===== src/rtl/aars_spi_pkg.sv =====
// Shared types and constants for the SPI register-access controller.
// Holds the FSM state encoding, the command read/write bit position and the default address width.
package aars_spi_pkg;

  localparam int AARS_ADDR_W_DEF = 7;
  localparam int CMD_RW_BIT      = 7;

  typedef enum logic [2:0] {
    IDLE   = 3'd0,
    CMD    = 3'd1,
    WDATA  = 3'd2,
    RFETCH = 3'd3,
    RLATCH = 3'd4,
    RWAIT  = 3'd5
  } state_e;

endpackage


===== src/rtl/aars_spi_reg_ctrl.sv =====
// SPI byte stream to register bus bridge: cmd byte, then write data or read-back; write strobe 1 cycle after rx, tx_load 3 cycles after read cmd.
// No backpressure: bytes arriving during a read fetch are dropped and flagged; AARS_SPI_AUTOINC_EN enables burst address auto-increment.
module aars_spi_reg_ctrl
  import aars_spi_pkg::*;
#(
  parameter int ADDR_W   = AARS_ADDR_W_DEF,
  parameter int RST_ADDR = 0
) (
  input  logic              clk,
  input  logic              rst_n,
  input  logic              cs_active,
  input  logic              rx_valid,
  input  logic [7:0]        rx_data,
  output logic [7:0]        tx_data,
  output logic              tx_load,
  output logic [ADDR_W-1:0] reg_addr,
  output logic              reg_wr_en,
  output logic [7:0]        reg_wr_data,
  output logic              reg_rd_en,
  input  logic [7:0]        reg_rd_data,
  output logic              busy,
  output logic              err_ovf
);

  localparam logic [ADDR_W-1:0] RST_A = ADDR_W'(RST_ADDR);
  localparam logic [ADDR_W-1:0] ONE_A = ADDR_W'(1);

  state_e            state_q, state_d;
  logic              cs_prev_q;
  logic              cs_rise;
  logic              rx_fire;
  logic [ADDR_W-1:0] addr_q, addr_d;
  logic [7:0]        tx_data_q, tx_data_d;
  logic              tx_load_q, tx_load_d;
  logic              wr_en_q, wr_en_d;
  logic [7:0]        wr_data_q, wr_data_d;
  logic              ovf_q, ovf_d;

  assign cs_rise = cs_active & ~cs_prev_q;
  // A byte is only acted on while the frame is still open.
  assign rx_fire = rx_valid & cs_active;

  always_ff @(posedge clk or negedge rst_n) begin
    if (!rst_n) begin
      state_q <= IDLE;
    end else begin
      state_q <= state_d;
    end
  end

  always_comb begin
    state_d = state_q;
    if (!cs_active) begin
      state_d = IDLE;
    end else begin
      case (state_q)
        IDLE:    if (cs_rise) state_d = CMD;
        CMD:     if (rx_valid) state_d = rx_data[CMD_RW_BIT] ? RFETCH : WDATA;
        WDATA:   state_d = WDATA;
        RFETCH:  state_d = RLATCH;
        RLATCH:  state_d = RWAIT;
        RWAIT:   if (rx_valid) state_d = RFETCH;
        default: state_d = IDLE;
      endcase
    end
  end

  always_comb begin
    busy      = (state_q != IDLE);
    reg_rd_en = (state_q == RFETCH);
  end

  always_comb begin
    addr_d    = addr_q;
    tx_data_d = tx_data_q;
    tx_load_d = 1'b0;
    wr_en_d   = 1'b0;
    wr_data_d = wr_data_q;
    ovf_d     = ovf_q;

`ifdef AARS_SPI_AUTOINC_EN
    // Step after the strobe has used the address, so each strobe sees a stable address.
    if (wr_en_q && (state_q == WDATA)) addr_d = addr_q + ONE_A;
    if ((state_q == RWAIT) && rx_fire) addr_d = addr_q + ONE_A;
`endif

    case (state_q)
      IDLE: begin
        if (cs_rise) begin
          addr_d = RST_A;
          ovf_d  = 1'b0;
        end
      end
      CMD: begin
        if (rx_fire) addr_d = ADDR_W'(rx_data);
      end
      WDATA: begin
        if (rx_fire) begin
          wr_en_d   = 1'b1;
          wr_data_d = rx_data;
        end
      end
      RFETCH: begin
        if (rx_fire) ovf_d = 1'b1;
      end
      RLATCH: begin
        if (rx_fire) ovf_d = 1'b1;
        if (cs_active) begin
          tx_data_d = reg_rd_data;
          tx_load_d = 1'b1;
        end
      end
      default: begin
      end
    endcase
  end

  // cs_prev_q resets high so a chip select already asserted at reset release is not taken as a frame start.
  always_ff @(posedge clk or negedge rst_n) begin
    if (!rst_n) begin
      cs_prev_q <= 1'b1;
      addr_q    <= RST_A;
      tx_data_q <= 8'h00;
      tx_load_q <= 1'b0;
      wr_en_q   <= 1'b0;
      wr_data_q <= 8'h00;
      ovf_q     <= 1'b0;
    end else begin
      cs_prev_q <= cs_active;
      addr_q    <= addr_d;
      tx_data_q <= tx_data_d;
      tx_load_q <= tx_load_d;
      wr_en_q   <= wr_en_d;
      wr_data_q <= wr_data_d;
      ovf_q     <= ovf_d;
    end
  end

  assign reg_addr    = addr_q;
  assign tx_data     = tx_data_q;
  assign tx_load     = tx_load_q;
  assign reg_wr_en   = wr_en_q;
  assign reg_wr_data = wr_data_q;
  assign err_ovf     = ovf_q;

endmodule


===== config.mk =====
export PLATFORM = ihp-sg13g2
export DESIGN_NAME = aars_spi_reg_ctrl
export DESIGN_NICKNAME = d
export VERILOG_FILES = /design/src/rtl/aars_spi_pkg.sv /design/src/rtl/aars_spi_reg_ctrl.sv
export SDC_FILE = /design/constraint.sdc
export NUM_CORES = 1
export LEC_CHECK = 0
export BUFFER_PORTS_ARGS = -buffer_cell sg13g2_buf_2
export CAP_MARGIN = 20
export CORE_UTILIZATION = 54
export CTS_CLUSTER_DIAMETER = 200
export DETAILED_ROUTE_END_ITERATION = 6
export PLACE_DENSITY = 0.86
export SYNTH_ARGS = -nofsm -noshare
export SYNTH_HDL_FRONTEND = slang
export SYNTH_SLANG_ARGS = --single-unit
export TNS_END_PERCENT = 10

===== constraint.sdc =====
create_clock -name clk -period 1.4 [get_ports clk]
set_input_delay 0.14 -clock clk [delete_from_list [all_inputs] [get_ports clk]]
set_output_delay 0.14 -clock clk [all_outputs]
set_load 0.03 [all_outputs]

==> flow_metrics.tcl, run 1 <==
set metrics [dict create \
    slowest_stage "dfrbpq_1" \
    nets 184 \
    place.gp.congestion 0.535 \
    cp-start-kind "flop" \
    crit_buf_inv 2 \
    setup_viol 0 \
    chipHeight_um 102 \
    fin_tns_setup_ps 0 \
    dr_wl_metal4_um 46 \
    nWellTaps 0 \
    start_util_pct 56.4 \
    r2r_cells 5 \
    critical_path_class "reg2out" \
    syn_area_per_cell_um2 23.3 \
    htree_levels 3 \
    dieArea_um2 10300 \
    slew_violations 0 \
    drtIter0Drc 57 \
    grt_pass1_vias 985 \
    crit_path_end "reg_rd_en" \
    placed_area_um2 2790 \
    drive_gt1_share_pct 36.0 \
    worstPathMaxFanout 6 \
    grt.overflow.total 0 \
    cts_resized 0 \
    area_growth_syn_to_layout_pct 19.9 \
    final_common_cell "buf_2" \
    pin_count 48 \
    syn_nets 123 \
    ys_ff_latch 30 \
    ff_latch_area_um2 1470 \
    final-instance-count-excl-fill 164 \
    grt.total_usage_pct 6.20 \
    clkSinkCount 30 \
    cts_buffers 9 \
    rows 17 \
    hpwl_mm 3.53 \
    grt_pass1_wl_mm 6.74 \
    drv_fanout 0 \
    fill_cells 189 \
    pwr_density_cell_nw_per_um2 781 \
    worstHoldStart "cs_active" \
    cts_tree "built" \
    slew_headroom_pct 83.6 \
    tightest_slew_ps 411 \
    wl_metal3_mm 1.80 \
    multiInputGateArea_um2 777 \
    first_pass_iters 4 \
    insertion_delay_ps 230 \
    finalCritPeriodShare_pct 83.8 \
    final_hold_viol_count 0 \
    cp-end-kind "output pin" \
    clock_skew_ps 7.61 \
    drc_errors 0 \
    r2r_slack_ps 230 \
    wirelength_mm 4.35 \
    dp_cells 153 \
    clock-root-buffer "buf_2" \
    max_freq_mhz 853 \
    yosysSeqAreaShare_pct 61.2 \
    synth_cell_type_count 23 \
    required_ps 1260 \
    vias 927 \
    antennaDiodeCount 0 \
    postRouteAntennaNets 0 \
    r2r-end "reg_wr_data[4]" \
    worst_ep_arrival_time_ps 1030 \
    antenna_found_initial 0 \
    regToRegStartpoint "state_q[1]" \
    postCtsSetupBuffers 0 \
    layout_common_cells "buf_2 (56), dfrbpq_1 (30), mux2_1 (25)" \
    grt_setup_unrepaired "no" \
    critPathMaxStageDelay_ps 260 \
    io_buffer_count 47 \
    syn_area_um2 2400 \
    grt_start_max_net_pins 9 \
    period_needed_ps 1170 \
    holdBufCountCts 0 \
    vdd_drop_max_mv 4.87 \
    via_per_inst 5.65 \
    clkTransAtPathRegs_ps 50 \
    cp-startpoint "state_q[0]" \
    cts_buffer_depth 2 \
    yosys_warnings 1 \
    fin_area_um2 2880 \
    p_leak_nw 107 \
    status "finished clean" \
    crit_chain "buf_1 > nor2b_1 > and2_1 > buf_2" \
    wl_metal2_mm 2.51 \
    hold_class "in2reg" \
    syn_inst 103 \
    die_x_um 102 \
    wl_per_cell_um 26.5 \
    coreArea_um2 4260 \
    cap_violations 0 \
    cp.depth 4 \
    cp_top_family "simple AND/OR/NAND/NOR gates" \
]
-- state kept, by name, indices dropped and copies added (netlist names) --
signal / flops
reg_wr_data: 8
tx_load: 1
state_q: 3
reg_addr: 7
tx_data: 8
reg_wr_en: 1
err_ovf: 1
cs_prev_q: 1
-- report_power, final --
part / internal, mW / switching [mW] / total (mW)
combinational: 0.204 / 0.275 / 0.479
sequential: 1.39 / 0.0629 / 1.45
clock: 0.130 / 0.187 / 0.317
-- cell usage after synthesis --
master / number / area [µm²]
nor4_1: 1 / 10.9
nand2b_2: 1 / 14.5
nand3b_1: 2 / 25.4
a22oi_1: 1 / 10.8
or2_1: 1 / 9.07
buf_8: 3 / 70.8
a221oi_1: 1 / 14.5
buf_1: 1 / 7.26
nand2b_1: 2 / 18.1
o21ai_1: 1 / 9.07
and3_1: 1 / 12.7
nor2b_1: 2 / 18.1
nor2_2: 1 / 10.9
nand2_1: 3 / 21.8
dfrbpq_1: 30 / 1470
nor3_1: 8 / 72.6
and2_1: 2 / 18.1
mux2_1: 25 / 454
a21oi_1: 2 / 18.1
inv_1: 9 / 49.0
buf_4: 2 / 29.0
nor3_2: 1 / 16.3
nor2_1: 3 / 21.8
-- kinds of logic (layout without fill, tap and decap cells) --
group | Yosys count | after routing | synth area share, %
flops | 30 | 30 | 61.2
simple gates | 28 | 28 | 11.3
mux | 25 | 25 | 18.9
buf+inv | 15 | 76 | 6.50
compound gates | 5 | 5 | 2.19
-- through the flow --
step	util [%]	power, mW	setup slack [ps]	hold WS [ps]
after floorplan	-	1.76	562	208
after global placement	65.5	1.94	334	307
after detailed placement	65.5	1.96	248	306
after CTS	67.6	2.27	211	68.8
after global routing	67.6	2.34	118	67.5
final	67.6	2.25	227	83.4
-- worst min path at each step --
stage	to	slack, ps	cells after the start
2_1_floorplan	cs_prev_q	210	1
3_3_place_gp	err_ovf	310	2
3_5_place_dp	err_ovf	310	2
4_1_cts	cs_prev_q	70	2
5_1_grt	cs_prev_q	70	2
6_report	cs_prev_q	80	2
-- layout make-up --
type                       instances  area share (%)
clock buffer                       9            2.84
sequential                        30            51.0
timing repair buffer              56            17.1
multi-input combinational         58            27.0
clock inverter                     2           0.378
inverter                           9            1.70
-- metal layers --
| metal | global-route usage, % | vias up | part of all wire (%) |
|---|---|---|---|
| Metal3 | 9.02 | 12 | 41 |
| Metal5 | 0 | - | 0 |
| Metal4 | 0 | 0 | 1.1 |
| Metal1 | - | 496 | - |
| Metal2 | 16.9 | 419 | 58 |
Power figures use the tool's default switching activity.
==> inputs of run 2 (changes only) <==
--- a/config.mk
+++ b/config.mk
@@ -7,10 +7,10 @@
 export LEC_CHECK = 0
 export BUFFER_PORTS_ARGS = -buffer_cell sg13g2_buf_2
 export CAP_MARGIN = 20
-export CORE_UTILIZATION = 54
+export CORE_UTILIZATION = 50
 export CTS_CLUSTER_DIAMETER = 200
 export DETAILED_ROUTE_END_ITERATION = 6
-export PLACE_DENSITY = 0.86
+export PLACE_DENSITY = 0.8
 export SYNTH_ARGS = -nofsm -noshare
 export SYNTH_HDL_FRONTEND = slang
 export SYNTH_SLANG_ARGS = --single-unit
==> constraint.sdc (replaced) <==
create_clock -name clk -period 1.2 [get_ports clk]
set_input_delay 0.12 -clock clk [delete_from_list [all_inputs] [get_ports clk]]
set_output_delay 0.12 -clock clk [all_outputs]
set_load 0.03 [all_outputs]
==> run 2 against run 1 <==
Against the previous run: routed wire length increased by 1.8%; via count decreased by 2.0%; flip-flop and latch count did not move; largest cell class unchanged; count of clock-buffer cells in the layout unchanged; largest power group unchanged; cell count is 0.61% higher; final area grew 0.38%; clock skew shrank 1.8 ps; setup slack worse by 88 ps; die area up 5.2%.
==> flow_metrics.tcl, run 2 (synthesis gave the netlist of run 1 again) <==
set metrics [dict create \
    clkTransAtPathRegs_ps 50 \
    place.gp.congestion 0.471 \
    nets 185 \
    pwr_density_cell_nw_per_um2 908 \
    r2r_slack_ps 140 \
    wl_per_cell_um 26.9 \
    start_util_pct 54.5 \
    fill_cells 218 \
    period_needed_ps 1060 \
    clkSinkCount 30 \
    slew_violations 0 \
    vdd_drop_max_mv 5.67 \
    pin_count 48 \
    final_hold_viol_count 0 \
    cp-end-kind "flop" \
    layout_common_cells "buf_2 (58), dfrbpq_1 (30), mux2_1 (25)" \
    required_ps 1300 \
    drv_fanout 0 \
    htree_levels 3 \
    grt.total_usage_pct 6.04 \
    hold_depth 2 \
    grt_setup_unrepaired "no" \
    grt.overflow.total 0 \
    setup_viol 0 \
    clock_skew_ps 5.82 \
    coreArea_um2 4410 \
    r2r-end "reg_addr[0]" \
    grt_start_max_net_pins 9 \
    critPathMaxStageDelay_ps 330 \
    crit_top_cell "mux2_1" \
    grt_pass1_vias 967 \
    die_x_um 104 \
    p_leak_nw 112 \
    insertion_delay_ps 230 \
    cts_buffers 9 \
    fin_tns_setup_ps 0 \
    worst_ep_arrival_time_ps 1160 \
    r2r_cells 3 \
    postRouteAntennaNets 0 \
    via_per_inst 5.50 \
    slew_headroom_pct 84.7 \
    drive_gt1_share_pct 37.0 \
    chipHeight_um 104 \
    io_buffer_count 47 \
    nWellTaps 0 \
    cts_tree "built" \
    antennaDiodeCount 0 \
    crit_chain "mux2_1 > nand3b_1 > mux2_1" \
    fin_util_pct 65.5 \
    critical_path_class "reg2reg" \
    slowest_stage "nand3b_1" \
    finalCritPeriodShare_pct 88.4 \
    hold_class "in2reg" \
    drtIter0Drc 66 \
    final_common_cell "buf_2" \
    multiInputGateArea_um2 777 \
    max_freq_mhz 943 \
    tightest_slew_ps 384 \
    first_pass_iters 4 \
    hpwl_mm 3.52 \
    area_growth_syn_to_layout_pct 20.3 \
    cts_resized 0 \
    grt_pass1_wl_mm 6.72 \
    wirelength_mm 4.43 \
    holdBufCountCts 0 \
    clock-root-buffer "buf_2" \
    postCtsSetupBuffers 0 \
    dieArea_um2 10900 \
    worstPathMaxFanout 7 \
    antenna_found_initial 0 \
    cp-start-kind "flop" \
    ff_latch_area_um2 1470 \
    cap_violations 0 \
    cts_buffer_depth 2 \
    hold_slack_ps 65.7 \
    rows 17 \
    regToRegStartpoint "state_q[0]" \
    finalPower_mw 2.63 \
    vias 908 \
    worstHoldStart "cs_active" \
    status "finished clean" \
    drc_errors 0 \
    holdPathEnd "cs_prev_q" \
]
run 2: where the power goes:
group	total (mW)	internal (mW)	switching, mW
Clock	0.372	0.152	0.220
Sequential	1.69	1.62	0.0698
Combinational	0.564	0.239	0.325
run 2: worst max path at each step:
stage | from | endpoint | slack [ps] | cells after the start
after detailed placement | state_q[2] | reg_wr_data[5] | 170 | 4
after global routing | state_q[2] | tx_data[7] | 50 | 4
after CTS | state_q[0] | reg_addr[0] | 140 | 3
final | state_q[0] | reg_addr[0] | 140 | 3
after global placement | state_q[2] | reg_wr_data[1] | 210 | 4
after floorplan | state_q[0] | reg_addr[0] | 360 | 5
run 2: metal layers:
layer / wire length (µm) / share of wire (%) / GRT usage [%] / vias to the layer above
Metal1: - / - / - / 498
Metal2: 2670 / 60 / 17.6 / 404
Metal3: 1720 / 39 / 7.88 / 6
Metal4: 36 / 0.81 / 0 / 0
Metal5: 0 / 0 / 0 / -
run 2: layout make-up:
type / instances / share of cell area, %
Clock buffer: 9 / 2.82
Multi-Input combinational cell: 58 / 26.9
Sequential cell: 30 / 50.8
Inverter: 9 / 1.69
Timing Repair Buffer: 57 / 17.4
Clock inverter: 2 / 0.377
run 2: worst max-delay path: cells and delay by family (launching register included):
kind,cells,cell delay (ps)
muxes,2,370
and+or+nand+nor,1,330
DFF,1,230
run 2: stage by stage:
step,instances,worst slack [ps],cell area (µm²)
2_1_floorplan,103,362,2400
3_3_place_gp,154,210,2800
3_5_place_dp,154,172,2800
4_1_cts,165,136,2890
5_1_grt,165,54.0,2890
6_report,165,140,2890
